==> config.mk <==
export PLATFORM = ihp-sg13g2
export DESIGN_NAME = writeback_stage
export DESIGN_NICKNAME = d
export VERILOG_FILES = /design/src/rtl/writeback_stage_pkg.sv /design/src/rtl/writeback_stage_cond_eval.sv /design/src/rtl/writeback_stage.sv
export SDC_FILE = /design/constraint.sdc
export NUM_CORES = 1
export LEC_CHECK = 0
export CAP_MARGIN = 20
export CORE_UTILIZATION = 56
export DETAILED_ROUTE_END_ITERATION = 6
export DONT_BUFFER_PORTS = 1
export GPL_ROUTABILITY_DRIVEN = 0
export PLACE_DENSITY = 0.74
export SLEW_MARGIN = 10
export SYNTH_ARGS = -nofsm -noshare
export SYNTH_HDL_FRONTEND = slang
export SYNTH_SLANG_ARGS = --single-unit
==> constraint.sdc <==
create_clock -name clk -period 1.5 [get_ports clk]
set_input_delay 0.225 -clock clk [delete_from_list [all_inputs] [get_ports clk]]
set_output_delay 0.225 -clock clk [all_outputs]
set_load 0.02 [all_outputs]
==> src/rtl/writeback_stage_pkg.sv <==
// rtl/writeback_stage_pkg.sv - shared condition codes, NZCV indices and write-queue entry type
package writeback_stage_pkg;

  localparam logic [3:0] COND_EQ = 4'h0;
  localparam logic [3:0] COND_NE = 4'h1;
  localparam logic [3:0] COND_CS = 4'h2;
  localparam logic [3:0] COND_CC = 4'h3;
  localparam logic [3:0] COND_MI = 4'h4;
  localparam logic [3:0] COND_PL = 4'h5;
  localparam logic [3:0] COND_VS = 4'h6;
  localparam logic [3:0] COND_VC = 4'h7;
  localparam logic [3:0] COND_HI = 4'h8;
  localparam logic [3:0] COND_LS = 4'h9;
  localparam logic [3:0] COND_GE = 4'hA;
  localparam logic [3:0] COND_LT = 4'hB;
  localparam logic [3:0] COND_GT = 4'hC;
  localparam logic [3:0] COND_LE = 4'hD;
  localparam logic [3:0] COND_AL = 4'hE;
  localparam logic [3:0] COND_NV = 4'hF;

  localparam int FLAG_N = 3;
  localparam int FLAG_Z = 2;
  localparam int FLAG_C = 1;
  localparam int FLAG_V = 0;

  typedef struct packed {
    logic [3:0]  rd;
    logic [31:0] data;
  } wb_entry_t;

endpackage

==> src/rtl/writeback_stage_cond_eval.sv <==
// rtl/writeback_stage_cond_eval.sv - condition field vs NZCV pass/fail, shared with execute
module cond_eval
  import writeback_stage_pkg::*;
(
  input  logic [3:0] cond,
  input  logic [3:0] flags,
  output logic       pass
);

  logic n, z, c, v;

  assign n = flags[FLAG_N];
  assign z = flags[FLAG_Z];
  assign c = flags[FLAG_C];
  assign v = flags[FLAG_V];

  always_comb begin
    pass = 1'b0;
    case (cond)
      COND_EQ: pass = z;
      COND_NE: pass = !z;
      COND_CS: pass = c;
      COND_CC: pass = !c;
      COND_MI: pass = n;
      COND_PL: pass = !n;
      COND_VS: pass = v;
      COND_VC: pass = !v;
      COND_HI: pass = c && !z;
      COND_LS: pass = !c || z;
      COND_GE: pass = (n == v);
      COND_LT: pass = (n != v);
      COND_GT: pass = !z && (n == v);
      COND_LE: pass = z || (n != v);
      COND_AL: pass = 1'b1;
      default: pass = 1'b0;
    endcase
  end

endmodule

==> src/rtl/writeback_stage.sv <==
// rtl/writeback_stage.sv - conditional ALU/load result write queue feeding the register file
// Define WB_FORWARD_EN to build the pending-write lookup (fwd_rd -> fwd_hit/fwd_data).
module writeback_stage
  import writeback_stage_pkg::*;
#(
  parameter int DEPTH = 4
) (
  input  logic        clk,
  input  logic        rst_n,
  input  logic        alu_valid,
  input  logic [3:0]  alu_rd,
  input  logic [31:0] alu_data,
  input  logic [3:0]  alu_cond,
  input  logic        mem_valid,
  input  logic [3:0]  mem_rd,
  input  logic [31:0] mem_data,
  input  logic [3:0]  mem_cond,
  input  logic [3:0]  flags,
  output logic        in_ready,
  output logic        r_write,
  output logic [3:0]  rd_write,
  output logic [31:0] data_in,
  input  logic [3:0]  fwd_rd,
  output logic        fwd_hit,
  output logic [31:0] fwd_data
);

  localparam int PW = $clog2(DEPTH);

  wb_entry_t     queue_mem [DEPTH];
  logic [PW-1:0] wr_ptr, rd_ptr, wr_ptr_nx;
  logic [PW:0]   occ;
  logic          alu_pass, mem_pass, alu_push, mem_push, avail;
  logic [1:0]    n_push;
  wb_entry_t     alu_entry, mem_entry, first_push, head;

  cond_eval u_alu_cond (.cond(alu_cond), .flags(flags), .pass(alu_pass));
  cond_eval u_mem_cond (.cond(mem_cond), .flags(flags), .pass(mem_pass));

  assign in_ready  = (occ <= (PW+1)'(DEPTH - 2));
  assign alu_push  = alu_valid && in_ready && alu_pass;
  assign mem_push  = mem_valid && in_ready && mem_pass;
  assign n_push    = {1'b0, alu_push} + {1'b0, mem_push};
  assign alu_entry = '{rd: alu_rd, data: alu_data};
  assign mem_entry = '{rd: mem_rd, data: mem_data};
  assign wr_ptr_nx = wr_ptr + PW'(1);

  // Pushes are always stored; when the queue was empty the first push also
  // bypasses straight to the output so latency stays at one edge.
  always_comb begin
    first_push = alu_push ? alu_entry : mem_entry;
    head       = (occ != '0) ? queue_mem[rd_ptr] : first_push;
    avail      = (occ != '0) || (n_push != 2'd0);
  end

  always_ff @(posedge clk) begin
    if (n_push != 2'd0) queue_mem[wr_ptr] <= first_push;
    if (n_push == 2'd2) queue_mem[wr_ptr_nx] <= mem_entry;
  end

  always_ff @(posedge clk or negedge rst_n) begin
    if (!rst_n) begin
      wr_ptr   <= '0;
      rd_ptr   <= '0;
      occ      <= '0;
      r_write  <= 1'b0;
      rd_write <= '0;
      data_in  <= '0;
    end else begin
      wr_ptr  <= wr_ptr + PW'(n_push);
      rd_ptr  <= rd_ptr + PW'(avail);
      occ     <= occ + (PW+1)'(n_push) - (PW+1)'(avail);
      r_write <= avail;
      if (avail) begin
        rd_write <= head.rd;
        data_in  <= head.data;
      end
    end
  end

`ifdef WB_FORWARD_EN
  // Walk oldest to youngest so the last match wins.
  always_comb begin
    fwd_hit  = 1'b0;
    fwd_data = '0;
    if (r_write && (rd_write == fwd_rd)) begin
      fwd_hit  = 1'b1;
      fwd_data = data_in;
    end
    for (int i = 0; i < DEPTH; i++) begin
      if (((PW+1)'(i) < occ) && (queue_mem[rd_ptr + PW'(i)].rd == fwd_rd)) begin
        fwd_hit  = 1'b1;
        fwd_data = queue_mem[rd_ptr + PW'(i)].data;
      end
    end
  end
`else
  assign fwd_hit  = 1'b0;
  assign fwd_data = '0;
`endif

endmodule

==> results_dict.tcl, run 1 <==
set metrics [dict create \
    clk_pin_slew_ps 30 \
    n_tap_cell 0 \
    track_usage_pct 11.5 \
    critical_path_arrival_ps 1720 \
    cts_root_buf "buf_8" \
    grt-ovfl-total 0 \
    synth_area_um2 20800 \
    ys_warn_count 1 \
    post-synth-top-area-fraction_pct 44.3 \
    dpl-instance-area_um2 22900 \
    finClkSkew_ps 5.23 \
    drive_gt1_share_pct 13.3 \
    die_w_um 228 \
    power_frac_comb_pct 34.0 \
    syn_inst 1100 \
    ir_worst_vdd_mv 16.6 \
    die_area_um2 51800 \
    clock_path_buffers 3 \
    p_sw_share_pct 26.6 \
    end_kind "flop" \
    synth_flop_cell "dfrbpq_1" \
    fillerInstances 1581 \
    seq_area_frac_synth_pct 44.3 \
    area_delta_synth_final_pct 22.7 \
    routed_via_density 6.37 \
    routed_wirelength_um 46100 \
    pre_cts_slack_ps -403 \
    synth.distinct_cells 34 \
    core_area_um2 36300 \
    n_antenna_cell 0 \
    final_area_um2 25500 \
    drtIter0Drc 601 \
    max_cap_viol_count 0 \
    clkSinkCount 188 \
    tritoncts "built" \
    reg2reg_from "occ[0]$_DFF_PN0_" \
    cp.required_ps 1730 \
    routedWlPerCell_um 31.8 \
    grt_max_degree 25 \
    place_hpwl_um 34100 \
    outcome "finished with violations" \
    num_vias 9240 \
    core.rowCount 50 \
    relSlewSlack_pct 85.9 \
    startpoint "occ[0]$_DFF_PN0_" \
    violations "hold timing, fanout limit" \
    finalHoldViolations 23 \
    hp-class "in2async" \
    num_io_pins 163 \
    grt_pass1_vias 9320 \
    cts_buffers 49 \
    path_max_fanout 4 \
    syn_avg_cell_area_um2 18.9 \
    yosysTopAreaCell "dfrbpq_1" \
    ys_seq_elements 188 \
    max_freq_ghz 0.671 \
    htree_levels 5 \
    setup_violations 0 \
    p_seq_share_pct 46.8 \
    p_per_area_nw_per_um2 980 \
    startpoint_type "flop" \
    first_pass_iters 4 \
    tightest_slew_ps 354 \
    drc 0 \
    io_buffers 0 \
    synth_area_leaders "dfrbpq_1 (44%), mux2_1 (16%), o21ai_1 (8.0%), mux4_1 (6.6%), and2_1 (4.9%)" \
    p_int_mw 18.3 \
    grt_pass1_wl_um 68600 \
    antenna_found_initial 0 \
    p_leak_nw 903 \
    synth.cells.most_frequent "dfrbpq_1 (188), o21ai_1 (183), mux2_1 (182), and2_1 (113), a22oi_1 (79)" \
    nNetsFinal 1540 \
    final_antenna_net_count 0 \
    rsz0062_at_grt "yes" \
    layout_setup_ws_ps 9.73 \
    drv_fanout 1 \
    dieHeight_um 228 \
    switchingPower_mw 6.63 \
    path_class "reg2reg" \
    period_share_pct 99.4 \
    hold_ws_ps -24.2 \
    start_util_pct 57.2 \
    rrSetupSlack_ps 10 \
    min_period_ps 1490 \
    clkPwrFrac_pct 19.2 \
    slew_viol_final 0 \
    clkLatencyLatePin_ps 370 \
    synth_most_common_cell "dfrbpq_1" \
]
==> cells by family after synthesis <==
kind of cell | after synthesis | synth area share (%)
XOR/XNOR | 7 | 0.489
AO/OA/AOI/OAI | 312 | 14.5
other | 2 | 0.0699
AND/OR/NAND/NOR | 196 | 8.19
flip-flops | 188 | 44.3
multiplexers | 218 | 22.5
buffers and inverters | 177 | 9.94
==> repair_timing <==
| item | in CTS | in global routing |
|---|---|---|
| pin swaps | 5 | 20 |
| gates resized for setup | 5 | 51 |
| setup endpoints to repair | 142 | 151 |
| cloned | 0 | 0 |
| hold endpoints to repair | 92 | 0 |
| setup buffers | 6 | 13 |
| hold buffers | 37 | 0 |
==> sequential cells by signal, indices dropped and copies added (netlist names) <==
register,cells
wr_ptr,2
rd_write,4
occ,3
rd_ptr,2
r_write,1
data_in,32
queue_mem,144
==> per-stage QoR <==
stage               hold slack (ps)  cells  TNS (ps)  power (mW)  utilization (%)
floorplan                       283   1275      -654        17.6                -
global placement                308   1337    -35820        19.5             62.9
detailed placement              311   1339    -44150        19.7             63.0
CTS                            10.9   1435         0        24.7             69.0
global route                   5.09   1450     -4920        26.1             70.2
finish                        -24.2   1450         0        25.0             70.2
==> worst paths after layout <==
path                       cells after the start                          to
min in group clk                               3     data_in[23]$_DFFE_PN0P_
min reg2reg                                    1  queue_mem[1][23]$_DFFE_PP_
max                                           11   queue_mem[0][3]$_DFFE_PP_
max reg2reg                                   11   queue_mem[0][3]$_DFFE_PP_
max in group asynchronous                      3     data_in[25]$_DFFE_PN0P_
min                                            0            occ[1]$_DFF_PN0_
==> layer usage <==
layer	global-route usage, %	routed length [um]
Metal2	29.3	24500
Metal3	17.9	19800
Metal4	0	1780
Metal5	0	0
==> layout make-up <==
cell class	instances	area [um^2]	area share [%]
Multi-Input combinational cell	733	9540	37.5
Sequential cell	188	9210	36.1
Timing Repair Buffer	255	3680	14.4
Clock buffer	49	1500	5.90
Tie cell	177	1280	5.04
Inverter	44	240	0.940
Clock inverter	4	21.8	0.0854
==> cells in the final DEF, fill, tap and decap left out, types with 44 or more instances in the layout <==
| master | count |
|---|---|
| buf_1 | 98 |
| a22oi_1 | 79 |
| tiehi | 144 |
| o21ai_1 | 183 |
| buf_8 | 94 |
| mux2_1 | 180 |
| inv_1 | 48 |
| and2_1 | 110 |
| a21oi_1 | 44 |
| dfrbpq_1 | 187 |
| nand2_1 | 45 |
==> power by group through the flow <==
stage	Combinational, mW	Sequential, mW	Clock, mW
2_1_floorplan	6.38	11.3	0
3_3_place_gp	7.77	11.7	0
3_5_place_dp	7.96	11.8	0
4_1_cts	8.13	11.7	4.80
5_1_grt	9.12	11.9	5.03
6_report	8.48	11.7	4.79
==> critical path, stage by stage (launching register included) <==
cell	delay (ps)
dfrbpq_1	180
a21oi_2	120
nand2_2	100
buf_1	90
nor4_2	110
and2_1	120
buf_2	90
nand3_1	170
buf_4	150
buf_2	90
and2_1	70
a22oi_1	80
Note: power is estimated with default switching activity, not from simulation.
==> run 2, diff against run 1 <==
ABC_AREA = 1   (was default)
CTS_CLUSTER_DIAMETER = 40   (was default)
PLACE_DENSITY = 0.71   (was 0.74)
clock period = 1.9 ns   (was 1.5 ns; I/O delays follow)
==> results_dict.tcl, run 2 <==
set metrics [dict create \
    grt-ovfl-total 0 \
    antenna_found_initial 0 \
    drv_fanout 2 \
    final_antenna_net_count 0 \
    largest_reg_flops 144 \
    cts_root_buf "buf_8" \
    final_area_um2 25100 \
    routed_wirelength_um 48500 \
    ys_seq_elements 188 \
    yosysTopAreaCell "dfrbpq_1" \
    area_delta_synth_final_pct 10.9 \
    max_freq_ghz 0.593 \
    slew_viol_final 0 \
    cts_buffers 49 \
    rsz0062_at_grt "no" \
    synth_flop_cell "dfrbpq_1" \
    syn_avg_cell_area_um2 12.7 \
    finalHoldViolations 0 \
    core.rowCount 52 \
    htree_levels 5 \
    final_common_cell "nand2_1" \
    synth_most_common_cell "nand2_1" \
    violations "fanout limit" \
    io_buffers 0 \
    grt_pass1_vias 11110 \
    routedWlPerCell_um 23.7 \
    reg_top3 "queue_mem x144, data_in x32, rd_write x4" \
    n_antenna_cell 0 \
    relSlewSlack_pct 86.4 \
    place_hpwl_um 38200 \
    synth.distinct_cells 24 \
    ir_worst_vdd_mv 17.2 \
    startpoint_type "flop" \
    end_kind "flop" \
    tightest_slew_ps 342 \
    synth.cells.most_frequent "nand2_1 (603), nand3_1 (263), nor2_1 (218), dfrbpq_1 (188), inv_1 (125)" \
    setup_violations 0 \
    nNetsFinal 2137 \
    p_per_area_nw_per_um2 697 \
    mostFrequentLayoutCells "nand2_1 (603), nand3_1 (263), nor2_1 (218), dfrbpq_1 (188), tiehi (144)" \
    synth_area_leaders "dfrbpq_1 (41%), nand2_1 (19%), nand3_1 (11%), nor2_1 (7.0%), inv_1 (3.0%)" \
    clkLatencyLatePin_ps 390 \
    core_area_um2 39400 \
    wl_metal2_um 24900 \
    top_register "queue_mem" \
    finalSetupTns_ps 0 \
    max_cap_viol_count 0 \
    path_class "reg2reg" \
    start_util_pct 57.4 \
    path_max_fanout 8 \
    clock_path_buffers 3 \
    tritoncts "built" \
    syn_inst 1782 \
    die_area_um2 55700 \
    grt_pass1_wl_um 75100 \
    post-synth-top-area-fraction_pct 40.7 \
    hp-class "in2async" \
    outcome "finished with violations" \
    synth_area_um2 22600 \
    first_pass_iters 5 \
    dpl-instance-area_um2 23500 \
    drtIter0Drc 588 \
    rrSetupSlack_ps 210 \
    critical_path_arrival_ps 1940 \
    wl_metal4_um 2070 \
    clk_pin_slew_ps 30 \
    dr_wl_metal3_um 21600 \
    cp.required_ps 2150 \
    track_usage_pct 11.5 \
    routed_via_density 5.50 \
    min_period_ps 1690 \
    drive_gt1_share_pct 6.50 \
    finClkSkew_ps 23.5 \
    drc 0 \
    n_tap_cell 0 \
    die_w_um 236 \
    num_vias 11252 \
    num_io_pins 163 \
    period_share_pct 88.7 \
    ys_warn_count 1 \
    clkSinkCount 188 \
    seq_area_frac_synth_pct 40.7 \
    grt_max_degree 45 \
    p_leak_nw 1000 \
    dieHeight_um 236 \
]
[run 2: cell types whose count changed in the layout (fill, tap and decap cells not counted), sizes merged, moves of 72 or more]
cell / delta
mux2: -182
nand3: +260
and2: -113
nand2b: +72
nor2: +211
o21ai: -144
nand2: +568
inv: +85
a22oi: -79
[run 2: stage by stage]
stage	worst slack, ps	hold WS [ps]	utilization, %	cells	power [mW]
floorplan	401	268	-	1957	12.3
global placement	69.6	279	59.6	1991	13.5
detailed placement	31.7	280	59.6	1991	13.7
CTS	148	2.33	63.5	2044	17.5
global route	11.6	47.4	63.6	2047	18.5
finish	214	25.0	63.6	2047	17.5
[run 2: where the power goes]
| group | internal (mW) | switching (mW) | total (mW) |
|---|---|---|---|
| registers | 7.88 | 0.838 | 8.71 |
| logic | 2.08 | 2.92 | 5.00 |
| clock network | 2.51 | 1.27 | 3.78 |
| total | 12.5 | 5.03 | 17.5 |
[run 2: critical path, cell delays in order, from the launching register on]
cell	delay, ps
dfrbpq_1	200
inv_1	80
o21ai_1	170
nor2b_1	80
nand3_1	80
buf_1	120
nand2_2	150
nand2_1	120
buf_2	170
buf_1	200
nor2_1	90
nor2_1	70
nand2_1	50
[run 2: worst paths after layout]
path,start,end,depth (start not counted)
max,occ[1]$_DFF_PN0_,queue_mem[2][19]$_DFFE_PP_,12
min,rst_n,data_in[13]$_DFFE_PN0P_,0
max reg2reg,occ[1]$_DFF_PN0_,queue_mem[2][19]$_DFFE_PP_,12
min reg2reg,queue_mem[1][5]$_DFFE_PP_,queue_mem[1][5]$_DFFE_PP_,2
max in group asynchronous,rst_n,data_in[3]$_DFFE_PN0P_,1
min in group clk,mem_data[11],queue_mem[1][11]$_DFFE_PP_,4
[run 2: cell families after synthesis]
family                 after synthesis  share of synthesized area, %
other                                2                        0.0641
buffers and inverters              285                          12.5
AO/OA/AOI/OAI                      119                          5.37
XOR/XNOR                             6                         0.385
flip-flops                         188                          40.7
AND/OR/NAND/NOR                   1182                          41.0
[run 2: routing by layer]
layer,up-vias,share of wire (%),track usage (%)
Metal1,6030,-,-
Metal2,4892,51,28.1
Metal3,325,44,18.6
Metal4,5,4.3,0.109
Metal5,-,0.060,0
[run 2: area by class of cell]
class,instances,area (um^2)
Clock inverter,4,21.8
Sequential cell,188,9210
Clock buffer,49,1500
Multi-Input combinational cell,1307,10600
Timing Repair Buffer,193,1780
Tie cell,177,1280
Inverter,129,717
Fill cell,2225,14300
[run 2: what timing repair did]
action,in CTS,in global routing
endpoints found under the hold margin,0,9
gates resized for setup,0,3
setup endpoints to repair,0,11
hold buffers,0,2
setup buffers,0,1
==> run 3, diff against run 2 <==
--- a/config.mk
+++ b/config.mk
@@ -13,5 +13,5 @@
 export DONT_BUFFER_PORTS = 1
 export GPL_ROUTABILITY_DRIVEN = 0
-export PLACE_DENSITY = 0.71
+export PLACE_DENSITY = 0.72
 export SLEW_MARGIN = 10
 export SYNTH_ARGS = -nofsm -noshare
==> constraint.sdc (replaced) <==
create_clock -name clk -period 1.9 [get_ports clk]
set_input_delay 0.19 -clock clk [delete_from_list [all_inputs] [get_ports clk]]
set_output_delay 0.19 -clock clk [all_outputs]
set_load 0.02 [all_outputs]
==> results_dict.tcl, run 3 (synthesis gave the netlist of run 2 again) <==
set metrics [dict create \
    violations "fanout limit" \
    finalPower_mw 17.6 \
    num_io_pins 163 \
    clk_pin_slew_ps 30 \
    tritoncts "built" \
    routed_via_density 5.55 \
    multi_input_area_um2 10600 \
    path_max_fanout 8 \
    n_tap_cell 0 \
    seqCellArea_um2 9210 \
    dieHeight_um 236 \
    grt_pass1_vias 11550 \
    clock_path_buffers 3 \
    num_vias 11562 \
    final_common_cell "nand2_1" \
    final_area_um2 25500 \
    routed_wirelength_um 50900 \
    cts_buffers 49 \
    first_pass_iters 4 \
    relSlewSlack_pct 84.6 \
    dpl-instance-area_um2 23400 \
    critical_path_arrival_ps 1980 \
    top_register "queue_mem" \
    slew_viol_final 0 \
    antenna_found_initial 0 \
    drv_fanout 1 \
    core.rowCount 52 \
    grt_max_degree 45 \
    place_hpwl_um 38000 \
    drive_gt1_share_pct 6.33 \
    rsz0062_at_grt "no" \
    largest_reg_flops 144 \
    path_class "reg2reg" \
    io_buffers 0 \
    p_per_area_nw_per_um2 691 \
    finalSetupTns_ps 0 \
    cp.required_ps 2150 \
    reg2reg_from "occ[1]$_DFF_PN0_" \
    cts_root_buf "buf_8" \
    startpoint "occ[1]$_DFF_PN0_" \
    n_antenna_cell 0 \
    max_freq_ghz 0.577 \
    end_kind "flop" \
    start_util_pct 57.4 \
    ir_worst_vdd_mv 34.8 \
    max_cap_viol_count 0 \
    outcome "finished with violations" \
    min_from "mem_data[15]" \
    drc 0 \
    tightest_slew_ps 385 \
    area_delta_synth_final_pct 12.8 \
    min_period_ps 1730 \
    htree_levels 5 \
    grt-ovfl-total 0 \
    startpoint_type "flop" \
    nNetsFinal 2174 \
    die_area_um2 55700 \
    reg_top3 "queue_mem x144, data_in x32, rd_write x4" \
    routedWlPerCell_um 24.4 \
    fillerInstances 2149 \
    drtIter0Drc 599 \
    clkLatencyLatePin_ps 370 \
    final_antenna_net_count 0 \
    hp-class "in2reg" \
    mostFrequentLayoutCells "nand2_1 (603), nand3_1 (263), nor2_1 (218), dfrbpq_1 (188), tiehi (144)" \
    p_leak_nw 992 \
    track_usage_pct 11.9 \
    clkSinkCount 188 \
    core_area_um2 39400 \
    period_share_pct 91.1 \
    finalHoldViolations 0 \
    finClkSkew_ps 7.36 \
    grt_pass1_wl_um 77400 \
    die_w_um 236 \
    setup_violations 0 \
]
run 3: stage by stage:
| stage | setup slack, ps | std cells | hold WS [ps] | utilization, % |
|---|---|---|---|---|
| 3_3_place_gp | 90.4 | 1988 | 280 | 59.2 |
| 4_1_cts | 27.2 | 2069 | 0.212 | 64.2 |
| 6_report | 168 | 2084 | 15.0 | 64.7 |
| 2_1_floorplan | 496 | 1957 | 268 | - |
| 5_1_grt | 1.23 | 2084 | 0.918 | 64.7 |
| 3_5_place_dp | 20.0 | 1988 | 283 | 59.2 |
run 3: final timing paths:
path,slack (ps),endpoint,cells past startpoint
worst max register to register,170,queue_mem[3][2]$_DFFE_PP_,12
max in group asynchronous,780,data_in[0]$_DFFE_PN0P_,4
worst max-delay path,170,queue_mem[3][2]$_DFFE_PP_,12
worst min register to register,290,queue_mem[1][35]$_DFFE_PP_,2
min in group asynchronous,520,data_in[8]$_DFFE_PN0P_,2
worst min-delay path,20,queue_mem[1][15]$_DFFE_PP_,4
run 3: area by class of cell:
cell class | count | area share [%]
clock buffer | 49 | 5.89
clock inverter | 4 | 0.0853
inverter | 129 | 2.81
multi-input combinational | 1307 | 41.4
sequential | 188 | 36.1
tie | 177 | 5.03
timing repair buffer | 230 | 8.67
run 3: timing repair:
action,in CTS,in global routing
setup buffers,0,2
hold buffers,28,5
endpoints found under the setup margin,0,82
endpoints found under the hold margin,94,5
resized for setup,0,11
run 3: report_power, final:
part	switching (mW)	total (mW)	internal, mW
Combinational	3.01	5.11	2.10
Sequential	0.841	8.72	7.88
Clock	1.29	3.80	2.51
run 3: critical path, stage by stage (launching register included):
cell,delay (ps)
dfrbpq_1,190
inv_1,70
o21ai_1,120
nor2b_1,110
nand3_1,150
nor2_2,190
buf_2,150
buf_1,150
buf_1,210
nand3_1,110
nand2_1,60
nand2_1,60
nand2_1,50
run 3: metal layers:
metal | up-vias | routed length, um | GRT usage (%)
Metal2 | 5110 | 26100 | 29.0
Metal3 | 345 | 22600 | 19.2
Metal1 | 6101 | - | -
Metal4 | 6 | 2160 | 0.250
Metal5 | - | 21 | 0
